$ cat src/rtl/uart_rx_fifo.sv
// UART 8N1 receiver with 16x oversampling and majority vote.
// Received bytes are buffered in a show-ahead FIFO.
module uart_rx_fifo #(
  parameter int CLK_FREQ   = 100000000,
  parameter int BAUD       = 115200,
  parameter int FIFO_DEPTH = 8
) (
  input  logic                          clk,
  input  logic                          rstn,
  input  logic                          rxd,
  input  logic                          rd,
  input  logic                          err_clr,
  output logic                          rx_vld,
  output logic [7:0]                    rx_data,
  output logic [$clog2(FIFO_DEPTH):0]   rx_cnt,
  output logic                          frm_err,
  output logic                          ovf
);

  localparam int DIV = CLK_FREQ / (BAUD * 16);
  localparam int DW  = $clog2(DIV);
  localparam int AW  = $clog2(FIFO_DEPTH);
  localparam int CW  = AW + 1;

  typedef enum logic [2:0] {
    IDLE, START, DATA, STOP, BRK
  } state_t;

  state_t            state;
  state_t            nxt;
  logic              s1;
  logic              rxs;
  logic [DW-1:0]     div_cnt;
  logic              tick;
  logic [3:0]        sc;
  logic              v7;
  logic              v8;
  logic              vote;
  logic [2:0]        bit_idx;
  logic [7:0]        shreg;
  logic              push_req;
  logic              frm_set;
  logic [7:0]        mem [FIFO_DEPTH];
  logic [AW-1:0]     wptr;
  logic [AW-1:0]     rptr;
  logic              full;
  logic              pop;
  logic              do_push;
  logic              ovf_set;

  // two-flop synchroniser on the serial line
  always_ff @(posedge clk or negedge rstn) begin
    if (!rstn) begin
      s1  <= 1'b1;
      rxs <= 1'b1;
    end else begin
      s1  <= rxd;
      rxs <= s1;
    end
  end

  // oversample divider, parked at 0 in IDLE to align on the start edge
  always_ff @(posedge clk or negedge rstn) begin
    if (!rstn)
      div_cnt <= '0;
    else if (state == IDLE)
      div_cnt <= '0;
    else if (div_cnt == DW'(DIV - 1))
      div_cnt <= '0;
    else
      div_cnt <= div_cnt + 1'b1;
  end

  assign tick = (state != IDLE) && (div_cnt == DW'(DIV - 1));
  assign vote = (v7 & v8) | (v7 & rxs) | (v8 & rxs);

  // FSM state register
  always_ff @(posedge clk or negedge rstn) begin
    if (!rstn) state <= IDLE;
    else       state <= nxt;
  end

  // FSM next state, push and framing-error strobes
  always_comb begin
    nxt      = state;
    push_req = 1'b0;
    frm_set  = 1'b0;
    unique case (state)
      IDLE: if (!rxs) nxt = START;
      START: begin
        if (tick && sc == 4'd9 && vote)
          nxt = IDLE;
        else if (tick && sc == 4'd15)
          nxt = DATA;
      end
      DATA: begin
        if (tick && sc == 4'd15 && bit_idx == 3'd7)
          nxt = STOP;
      end
      STOP: begin
        if (tick && sc == 4'd9) begin
          if (vote) begin
            push_req = 1'b1;
            nxt      = IDLE;
          end else begin
            frm_set  = 1'b1;
            nxt      = BRK;
          end
        end
      end
      BRK: if (rxs) nxt = IDLE;
      default: nxt = IDLE;
    endcase
  end

  // bit-phase counter, vote samples and LSB-first shifter
  always_ff @(posedge clk or negedge rstn) begin
    if (!rstn) begin
      sc      <= '0;
      v7      <= 1'b1;
      v8      <= 1'b1;
      bit_idx <= '0;
      shreg   <= '0;
    end else if (state == IDLE) begin
      sc      <= '0;
      bit_idx <= '0;
    end else if (tick) begin
      sc <= sc + 1'b1;
      if (sc == 4'd7) v7 <= rxs;
      if (sc == 4'd8) v8 <= rxs;
      if (state == DATA && sc == 4'd9)
        shreg <= {vote, shreg[7:1]};
      if (state == DATA && sc == 4'd15)
        bit_idx <= bit_idx + 1'b1;
    end
  end

  assign full    = rx_cnt == CW'(FIFO_DEPTH);
  assign pop     = rd && rx_vld;
  assign do_push = push_req && (!full || pop);
  assign ovf_set = push_req && full && !pop;

  // FIFO storage, no reset needed since reads are gated by rx_vld
  always_ff @(posedge clk) begin
    if (do_push) mem[wptr] <= shreg;
  end

  // FIFO pointers and occupancy
  always_ff @(posedge clk or negedge rstn) begin
    if (!rstn) begin
      wptr   <= '0;
      rptr   <= '0;
      rx_cnt <= '0;
    end else begin
      if (do_push) wptr <= wptr + 1'b1;
      if (pop)     rptr <= rptr + 1'b1;
      if (do_push && !pop)
        rx_cnt <= rx_cnt + 1'b1;
      else if (pop && !do_push)
        rx_cnt <= rx_cnt - 1'b1;
    end
  end

  // sticky flags; a new event wins over a clear
  always_ff @(posedge clk or negedge rstn) begin
    if (!rstn) begin
      frm_err <= 1'b0;
      ovf     <= 1'b0;
    end else begin
      frm_err <= frm_set | (frm_err & ~err_clr);
      ovf     <= ovf_set | (ovf & ~err_clr);
    end
  end

  assign rx_vld  = rx_cnt != '0;
  assign rx_data = rx_vld ? mem[rptr] : 8'h00;

endmodule

$ cat config.mk
export PLATFORM = asap7
export DESIGN_NAME = uart_rx_fifo
export DESIGN_NICKNAME = d
export VERILOG_FILES = /design/src/rtl/uart_rx_fifo.sv
export SDC_FILE = /design/constraint.sdc
export NUM_CORES = 1
export LEC_CHECK = 0
export ABC_AREA = 0
export BUFFER_PORTS_ARGS = -buffer_cell BUFx2_ASAP7_75t_R
export CAP_MARGIN = 20
export CORE_UTILIZATION = 61
export CORNER = TC
export DETAILED_ROUTE_END_ITERATION = 10
export PLACE_DENSITY = 0.81
export SLEW_MARGIN = 10
export SYNTH_ARGS = -nofsm -noshare
export SYNTH_HDL_FRONTEND = slang
export SYNTH_SLANG_ARGS = --single-unit
export TNS_END_PERCENT = 30
$ cat constraint.sdc
# times in ps, capacitances in fF
create_clock -name clk -period 640 [get_ports clk]
set_clock_uncertainty 15 [all_clocks]
set_input_delay 128 -clock clk [delete_from_list [all_inputs] [get_ports clk]]
set_output_delay 128 -clock clk [all_outputs]
set_load 1 [all_outputs]
==> flow_summary_export.csv, run 1 <==
group,metric,value,unit
clocking,root_buffer,"BUFx4",
worst_setup_path,path_max_fanout,19,
sta,slew-limit-headroom,0.402,
power_and_ir_drop,p_total,432,uW
power_and_ir_drop,p_leak,0.0710,uW
sta,hold_slack,30.7,ps
logic_synthesis,synth_seq_cells,104,
worst_setup_path,end_kind,"output port",
logic_synthesis,synth_top_area_share,0.245,
placed_design,numPortBuffers,19,
job,drv_cap,0,
route,ant_nets,0,
logic_synthesis,yosys_warnings,1,
global_route,grt.total_usage,0.0979,
route,drtIter0Drc,150,
layout,area_delta_synth_final,5.97,%
global_route,grt_pass1_vias,4511,
outcome,status,"finished clean",
logic_synthesis,syn_area,76.2,um^2
logic_synthesis,synth_most_common_cell,"AND2x2",
route,vias,4937,
logic_synthesis,yosysTopAreaCell,"DFFHQNx1",
route,m4WireLength,95,um
worst_setup_path,startpoint_type,"flop",
route,firstDrtPassIters,4,
worst_setup_path,critPathKind,"flop to output port",
layout,nets,606,
sta,worst_slew_pin_slew,191,ps
clocking,insertion_delay,67,ps
die,rows,41,
die,coreArea,123,um^2
sta,slew_viol_final,0,
global_route,gr-total-overflow,0,
worst_setup_path,crit_required,497,ps
die,io-pin-count,20,
logic_synthesis,synth_ff_type,"DFFHQNx1",
route,m3WireLength,748,um
clocking,cts_hold_buf,0,
power_and_ir_drop,powerDensity,5350,mW/mm^2
route,post_drt_wl_per_cell,1.97,um
die,die_width,13.2,um
sta,fin_tns_setup,0,ps
sta,setup_viol,0,
clocking,htree_num_levels,3,
die,dieArea,174,um^2
route,vias_per_cell,7.19,
logic_synthesis,synth_commonest_cells,"AND2x2 (80), AOI21x1 (74), DFFHQNx1 (64)",
power_and_ir_drop,ir_worst_vdd,3150,uV
logic_synthesis,synthTopCellsByArea,"DFFHQNx1 (25%), DFFASRHQNx1 (20%), AOI21x1 (11%)",
route,drc,0,
logic_synthesis,syn_area_per_cell,0.135,um^2
logic_synthesis,synthCells,564,
die,initial_core_util,0.619,
clocking,cts_tree,"done",
placed_design,dp_hpwl,983,um
sta,fin_crit,525,ps
clocking,numCtsBuffers,9,
global_route,grt_pass1_wl,2200,um
layout,drive_above_1_share,0.296,
clocking,cts_buffer_depth,2,
clocking,cts_resized,0,
sta,fmax,1.90,GHz
placed_design,finalWeightedCongestion,0.554,
sta,timing.final.crit_share,0.820,
logic_synthesis,ys_seq_area_frac,0.444,
logic_synthesis,async_flop_share,0.385,
logic_synthesis,yosys.cell_types.count,35,
sta,rsz0062_at_grt,"false",
route,drt-total-wl,1360,um
clocking,path_clk_slew,30,ps
route,routedLengthm2,486,um
min_path,hold_path.class,"flop to flop",
clocking,cts_setup_buffers,0,
layout,nFillCells,633,
global_route,grt_max_degree,63,
worst_setup_path,cp.arrival,382,ps
layout,antenna_cells,0,
sta,hold_viol,0,
die,die_h,13.2,um
clocking,cts_sinks,104,
-- through the flow --
step | cells | setup slack [ps] | instance area, um^2 | util
after floorplan | 603 | 242 | 77.9 | -
after global placement | 671 | 186 | 79.1 | 0.643
after detailed placement | 671 | 181 | 79.1 | 0.643
after CTS | 687 | 118 | 80.7 | 0.655
after global routing | 687 | 103 | 80.7 | 0.655
final | 687 | 115 | 80.7 | 0.655
-- cell type report --
type	instances	area (um^2)	area share
tie	40	1.75	0.0217
clock buffer	11	1.20	0.0148
tap	82	2.39	0.0296
inverter	62	2.71	0.0336
timing repair buffer	20	1.53	0.0190
multi-input combinational	363	36.9	0.457
sequential	104	33.8	0.419
clock inverter	5	0.394	0.00488
-- cells by family after synthesis --
family,share of synthesized area
buf+inv,0.0706
compound gates,0.194
other cells,0.000574
simple gates,0.261
xor+xnor,0.0255
fa+ha+maj,0.00440
flops,0.444
-- where the power goes --
group / internal, uW / switching [uW] / leakage [uW]
sequential: 177 / 14.7 / 0.0199
combinational: 74.1 / 65.7 / 0.0492
clock: 37.1 / 63.2 / 0.00188
-- critical path: stages (launching register included) --
cell and delay, ps:
DFFASRHQNx1 115, INVx1 69, OA211x2 65, OR3x1 30, AND3x1 17, BUFx2 19
-- flip-flops by register name (all words and copies together) (netlist names) --
| signal | count |
|---|---|
| bit_idx | 3 |
| shreg | 8 |
| sc | 4 |
| div_cnt | 6 |
| s1 | 1 |
| ovf | 1 |
| v8 | 1 |
| state | 3 |
| wptr | 3 |
| rptr | 3 |
| frm_err | 1 |
| v7 | 1 |
| rx_cnt | 4 |
| rxs | 1 |
| mem | 64 |
-- per-layer routing --
layer	share of wire	global-route usage
M6	0	0
M2	0.36	0.211
M5	0.018	0.0254
M3	0.55	0.216
M7	0	0
M4	0.070	0.0218
-- final timing paths --
check	cells past startpoint	startpoint	endpoint	slack, ps
max reg2reg	8	div_cnt[0]	rx_cnt[2]	174
min in group asynchronous	1	rstn	rptr[1]	78
max in group asynchronous	1	rstn	s1	447
min	1	s1	rxs	31
min reg2reg	1	s1	rxs	31
max	5	rptr[1]	rx_data[2]	115
-- cell usage in the layout, fill, tap and decap left out, types with 2 or more instances in the layout --
master,n
INVx1,62
NAND2x1,46
OR4x1,5
DFFHQNx1,64
AND2x2,80
NOR2x1,5
AOI21x1,74
OR2x2,6
OA21x2,6
AO32x1,2
OR5x1,3
INVx3,4
BUFx2,20
XNOR2x2,7
OR3x1,35
BUFx4,9
OA211x2,32
NOR2x2,2
AO21x1,6
DFFASRHQNx1,40
XOR2x2,4
OR4x2,4
AND3x1,31
OAI21x1,5
TIEHIx1,40
Note: power is estimated with default switching activity, not from simulation.
==> inputs of run 2 (changes only) <==
Settings changed: ABC_AREA 0 to 1, CORE_UTILIZATION 61 to 56, PLACE_DENSITY 0.81 to 0.78.
Clock period 640 ps to 450 ps, I/O delays scaled along.
==> flow_summary_export.csv, run 2 <==
group,metric,value,unit
logic_synthesis,async_flop_share,0.385,
power_and_ir_drop,p_leak,0.0719,uW
logic_synthesis,ys_seq_area_frac,0.420,
layout,nFillCells,730,
global_route,grt_pass1_wl,2340,um
route,post_drt_wl_per_cell,1.98,um
logic_synthesis,synth_top_area_share,0.232,
layout,antenna_cells,0,
clocking,root_buffer,"BUFx4",
layout,max_flop_register,"mem",
clocking,cts_buffer_depth,2,
die,dieArea,196,um^2
layout,mostFrequentLayoutCell,"OAI21x1",
placed_design,finalWeightedCongestion,0.559,
global_route,use_m3,0.200,
placed_design,dpl-instance-area,83.5,um^2
placed_design,dp_hpwl,1060,um
logic_synthesis,synth_commonest_cells,"OAI21x1 (135), INVx1 (100), DFFHQNx1 (64)",
clocking,cts_tree,"done",
worst_setup_path,cp.arrival,334,ps
layout,final_area,86.7,um^2
global_route,busiest_layer,"M2",
sta,setup_viol,0,
clocking,insertion_delay,69,ps
route,vias,5168,
worst_setup_path,cp_slowest_stage_delay,70,ps
route,drtIter0Drc,135,
global_route,grt_max_degree,41,
route,drc,0,
sta,setup_ws,10.8,ps
power_and_ir_drop,powerDensity,8120,mW/mm^2
layout,multiInputGateArea,38.8,um^2
global_route,grt.total_usage,0.0942,
clocking,htree_num_levels,3,
logic_synthesis,yosysTopAreaCell,"DFFHQNx1",
power_and_ir_drop,ir_worst_vdd,2690,uV
route,vias_per_cell,7.02,
clocking,cts_sinks,104,
sta,worst_slew_pin_slew,185,ps
logic_synthesis,yosys.cell_types.count,35,
layout,final_cell_mix,"OAI21x1 (135), INVx1 (100), DFFHQNx1 (64), AO21x1 (54)",
logic_synthesis,synth_most_common_cell,"OAI21x1",
worst_setup_path,critPathKind,"flop to output port",
layout,area_delta_synth_final,7.68,%
sta,timing.final.crit_share,0.976,
layout,seqCellArea,33.8,um^2
sta,hold_viol,0,
sta,fin_crit,439,ps
logic_synthesis,synth_ff_type,"DFFHQNx1",
global_route,gr-total-overflow,0,
logic_synthesis,syn_area,80.5,um^2
die,rows,44,
worst_setup_path,startpoint_type,"flop",
die,coreArea,142,um^2
outcome,status,"finished clean",
placed_design,pre_cts_ws,58.8,ps
worst_setup_path,crit_buf_inv,3,
logic_synthesis,synthCells,603,
min_path,hold_path.class,"primary input to flop",
worst_setup_path,worst_path_dominant_cell_family,"compound AO/OA/AOI/OAI gates",
die,die_width,14.0,um
route,firstDrtPassIters,4,
route,drt-total-wl,1460,um
route,ant_nets,0,
die,die_h,14.0,um
logic_synthesis,yosys_warnings,1,
sta,rsz0062_at_grt,"false",
clocking,numCtsBuffers,9,
logic_synthesis,synth_seq_cells,104,
layout,reg_top3,"mem x64, shreg x8, div_cnt x6",
layout,nets,649,
die,initial_core_util,0.568,
sta,slew_viol_final,0,
global_route,grtUsagem2,0.214,
global_route,use_m4,0.0171,
layout,finalNonFillerCells,736,
logic_synthesis,synthTopCellsByArea,"DFFHQNx1 (23%), OAI21x1 (20%), DFFASRHQNx1 (19%)",
worst_setup_path,crit_required,345,ps
global_route,grt_pass1_vias,4807,
worst_setup_path,crit_chain,"INVx2, BUFx3, AO21x1, AO21x1, OA21x2, OAI21x1, OA211x2, BUFx2",
job,drv_cap,0,
worst_setup_path,path_max_fanout,16,
worst_setup_path,end_kind,"output port",
sta,slew-limit-headroom,0.421,
layout,drive_above_1_share,0.181,
die,io-pin-count,20,
placed_design,numPortBuffers,19,
clocking,path_clk_slew,31,ps
worst_setup_path,worst_path_most_repeated_cell,"AO21x1",
worst_setup_path,crit_path_top_delay_cell,"DFFASRHQNx1",
sta,fmax,2.28,GHz
placed_design,dpl.cell_count,718,
logic_synthesis,syn_area_per_cell,0.134,um^2
sta,fin_tns_setup,0,ps
layout,largest_reg_flops,64,
==> run 2: layout make-up <==
| cell class | instances | share of cell area |
|---|---|---|
| clock inverters | 3 | 0.0114 |
| repair buffers | 26 | 0.0252 |
| inverters | 105 | 0.0541 |
| tie cells | 40 | 0.0202 |
| multi-input cells | 357 | 0.447 |
| flip-flops and latches | 104 | 0.390 |
| clock buffers | 13 | 0.0220 |
| well taps | 88 | 0.0296 |
==> run 2: stage by stage <==
stage	util	hold WS, ps	power (uW)
after floorplan	-	31.6	470
after global placement	0.589	32.4	516
after detailed placement	0.589	32.9	519
after CTS	0.611	0.960	703
after global routing	0.612	14.9	725
final	0.612	19.1	704
==> run 2: cell families after synthesis <==
kind of cell               Yosys count  synth area share
AOI/OAI and AO/OA                  228             0.307
buffers and inverters              141            0.0992
and+or+nand+nor                    118             0.151
DFF                                104             0.420
xor gates and xnor gates             9            0.0179
adders and majority gates            2           0.00416
other                                1          0.000543
==> run 2: routing by layer <==
metal | wire length, um | part of all wire
M4 | 104 | 0.071
M2 | 550 | 0.38
M6 | 0 | 0
M7 | 0 | 0
M5 | 31 | 0.021
M3 | 768 | 0.53
==> run 2: timing repair <==
item                                   4_1_cts  5_1_grt
setup endpoints to repair                    8        3
setup buffers                                1        0
cloned                                       0        0
endpoints found under the hold margin        0        1
gates resized for setup                      2        1
hold buffers                                 0        1
==> run 2: worst paths after layout <==
check                      slack [ps]  depth (start not counted)  startpoint    endpoint
min in group asynchronous          35                          1        rstn   rx_cnt[2]
max                                11                          8     rptr[1]  rx_data[6]
max in group asynchronous         300                          1        rstn          s1
max reg2reg                        57                         10  div_cnt[1]   mem[4][4]
min reg2reg                        31                          1          s1         rxs
min                                19                          2         rxd          s1
==> run 2: power by group <==
group          switching [uW]  leakage, uW  internal, uW
clock network            99.7      0.00310          88.5
registers                11.2       0.0202           252
logic                     130       0.0486           123
total                     241       0.0719           463
==> run 2: worst reg2reg max path, stage by stage (launching register included) <==
cell         delay [ps]
DFFASRHQNx1          84
INVx2                22
NOR2x2               17
NAND3x2              28
NOR3x2               25
NAND3x2              23
NOR2x2               36
NAND2x2              44
BUFx10               44
OAI21x1              27
OAI21x1              11
==> inputs of run 3 (changes only) <==
Settings changed: CAP_MARGIN 20 to 40, SETUP_SLACK_MARGIN set to 30.0.
==> flow_summary_export.csv, run 3 (synthesis gave the netlist of run 2 again) <==
group,metric,value,unit
sta,fin_tns_setup,0,ps
sta,hold_slack,19.2,ps
sta,hold_viol,0,
clocking,insertion_delay,69,ps
sta,slew-limit-headroom,0.419,
layout,nFillCells,702,
sta,rsz0062_at_grt,"true",
min_path,hold_path.class,"primary input to flop",
route,drc,0,
power_and_ir_drop,p_total,748,uW
clocking,cts_buffer_depth,2,
die,io-pin-count,20,
power_and_ir_drop,p_leak,0.0742,uW
global_route,grt_pass1_vias,4830,
global_route,grt.total_usage,0.0947,
sta,slew_viol_final,0,
placed_design,pre_cts_ws,58.8,ps
route,routedLengthm2,573,um
power_and_ir_drop,powerDensity,8480,mW/mm^2
job,drv_cap,0,
layout,reg_top3,"mem x64, shreg x8, div_cnt x6",
sta,worst_slew_pin_slew,186,ps
worst_setup_path,crit_required,345,ps
route,top_layer_used,"M5",
layout,antenna_cells,0,
layout,max_flop_register,"mem",
global_route,gr-total-overflow,0,
global_route,grt_max_degree,41,
die,coreArea,142,um^2
worst_setup_path,end_kind,"output port",
layout,area_delta_synth_final,9.61,%
route,vias_per_cell,7.10,
layout,largest_reg_flops,64,
route,firstDrtPassIters,4,
die,die_width,14.0,um
placed_design,dp_hpwl,1060,um
die,die_h,14.0,um
sta,timing.final.crit_share,0.963,
outcome,status,"finished clean",
route,ant_nets,0,
clocking,cts_sinks,104,
sta,setup_viol,0,
global_route,grt_pass1_wl,2360,um
placed_design,finalWeightedCongestion,0.559,
power_and_ir_drop,ir_worst_vdd,2740,uV
sta,fin_crit,433,ps
sta,setup_ws,16.8,ps
clocking,cts_tree,"done",
route,m4WireLength,100,um
placed_design,numPortBuffers,19,
clocking,root_buffer,"BUFx4",
clocking,numCtsBuffers,9,
die,initial_core_util,0.568,
worst_setup_path,startpoint_type,"flop",
route,m3WireLength,792,um
sta,fmax,2.31,GHz
route,post_drt_wl_per_cell,2.00,um
clocking,path_clk_slew,32,ps
worst_setup_path,cp.arrival,328,ps
layout,drive_above_1_share,0.197,
layout,seqCellArea,33.8,um^2
worst_setup_path,path_max_fanout,6,
layout,multiInputGateArea,38.8,um^2
die,rows,44,
route,vias,5306,
layout,mostFrequentLayoutCell,"OAI21x1",
clocking,htree_num_levels,3,
route,drtIter0Drc,144,
layout,final_cell_mix,"OAI21x1 (135), INVx1 (98), DFFHQNx1 (64), AO21x1 (54)",
worst_setup_path,critPathKind,"flop to output port",
route,drt-total-wl,1490,um
die,dieArea,196,um^2
layout,nets,660,
==> run 3: cell types whose count changed in the layout (fill, tap and decap cells not counted) <==
cell | previous run | this run
BUFx4 | 9 | 10
INVx1 | 100 | 98
BUFx6f | 1 | 7
BUFx12f | 0 | 1
BUFx3 | 3 | 8
INVx2 | 4 | 6
BUFx2 | 20 | 18
==> run 3: through the flow <==
stage               instance area, um^2   util  cells
floorplan                          82.2      -    642
global placement                   83.5  0.589    718
detailed placement                 83.5  0.589    718
CTS                                87.4  0.617    740
global route                       88.3  0.623    747
finish                             88.3  0.623    747
==> run 3: path summary, 6_finish.rpt <==
kind / startpoint / endpoint / slack [ps] / depth (start not counted)
max reg2reg: div_cnt[1] / mem[4][4] / 56 / 10
min in group asynchronous: rstn / rx_cnt[2] / 35 / 1
min: rxd / s1 / 19 / 2
min reg2reg: s1 / rxs / 31 / 1
max: rptr[0] / rx_data[5] / 17 / 8
max in group asynchronous: rstn / s1 / 300 / 1
==> run 3: routing by layer <==
layer	up-vias	track usage
M7	-	0
M6	0	0
M5	0	0.0236
M4	23	0.0152
M3	241	0.202
M2	3027	0.218
M1	2015	-
==> run 3: where the power goes <==
group | leakage [uW] | internal, uW | total, uW | switching [uW]
Clock | 0.00310 | 88.5 | 188 | 99.3
Sequential | 0.0202 | 252 | 264 | 12.1
Combinational | 0.0508 | 156 | 296 | 140
==> run 3: layout make-up <==
cell class	instances	share of cell area
multi-input cells	357	0.439
flip-flops and latches	104	0.383
inverters	105	0.0535
repair buffers	37	0.0421
well taps	88	0.0291
clock buffers	13	0.0216
tie cells	40	0.0198
clock inverters	3	0.0112
==> run 3: critical path, stage by stage, from the launching register on <==
cell         delay (ps)
DFFASRHQNx1          76
BUFx3                29
BUFx6f               21
NAND2x2              19
OA21x2               26
OA21x2               22
NAND2x1               9
OA211x2              37
BUFx3                19
==> run 3: timing repair <==
action	in CTS	in global routing
resized for setup	13	4
hold buffers	0	1
gates cloned	0	2
endpoints found under the setup margin	8	8
pin swaps	0	5
hold endpoints to repair	0	1
setup buffers	6	4
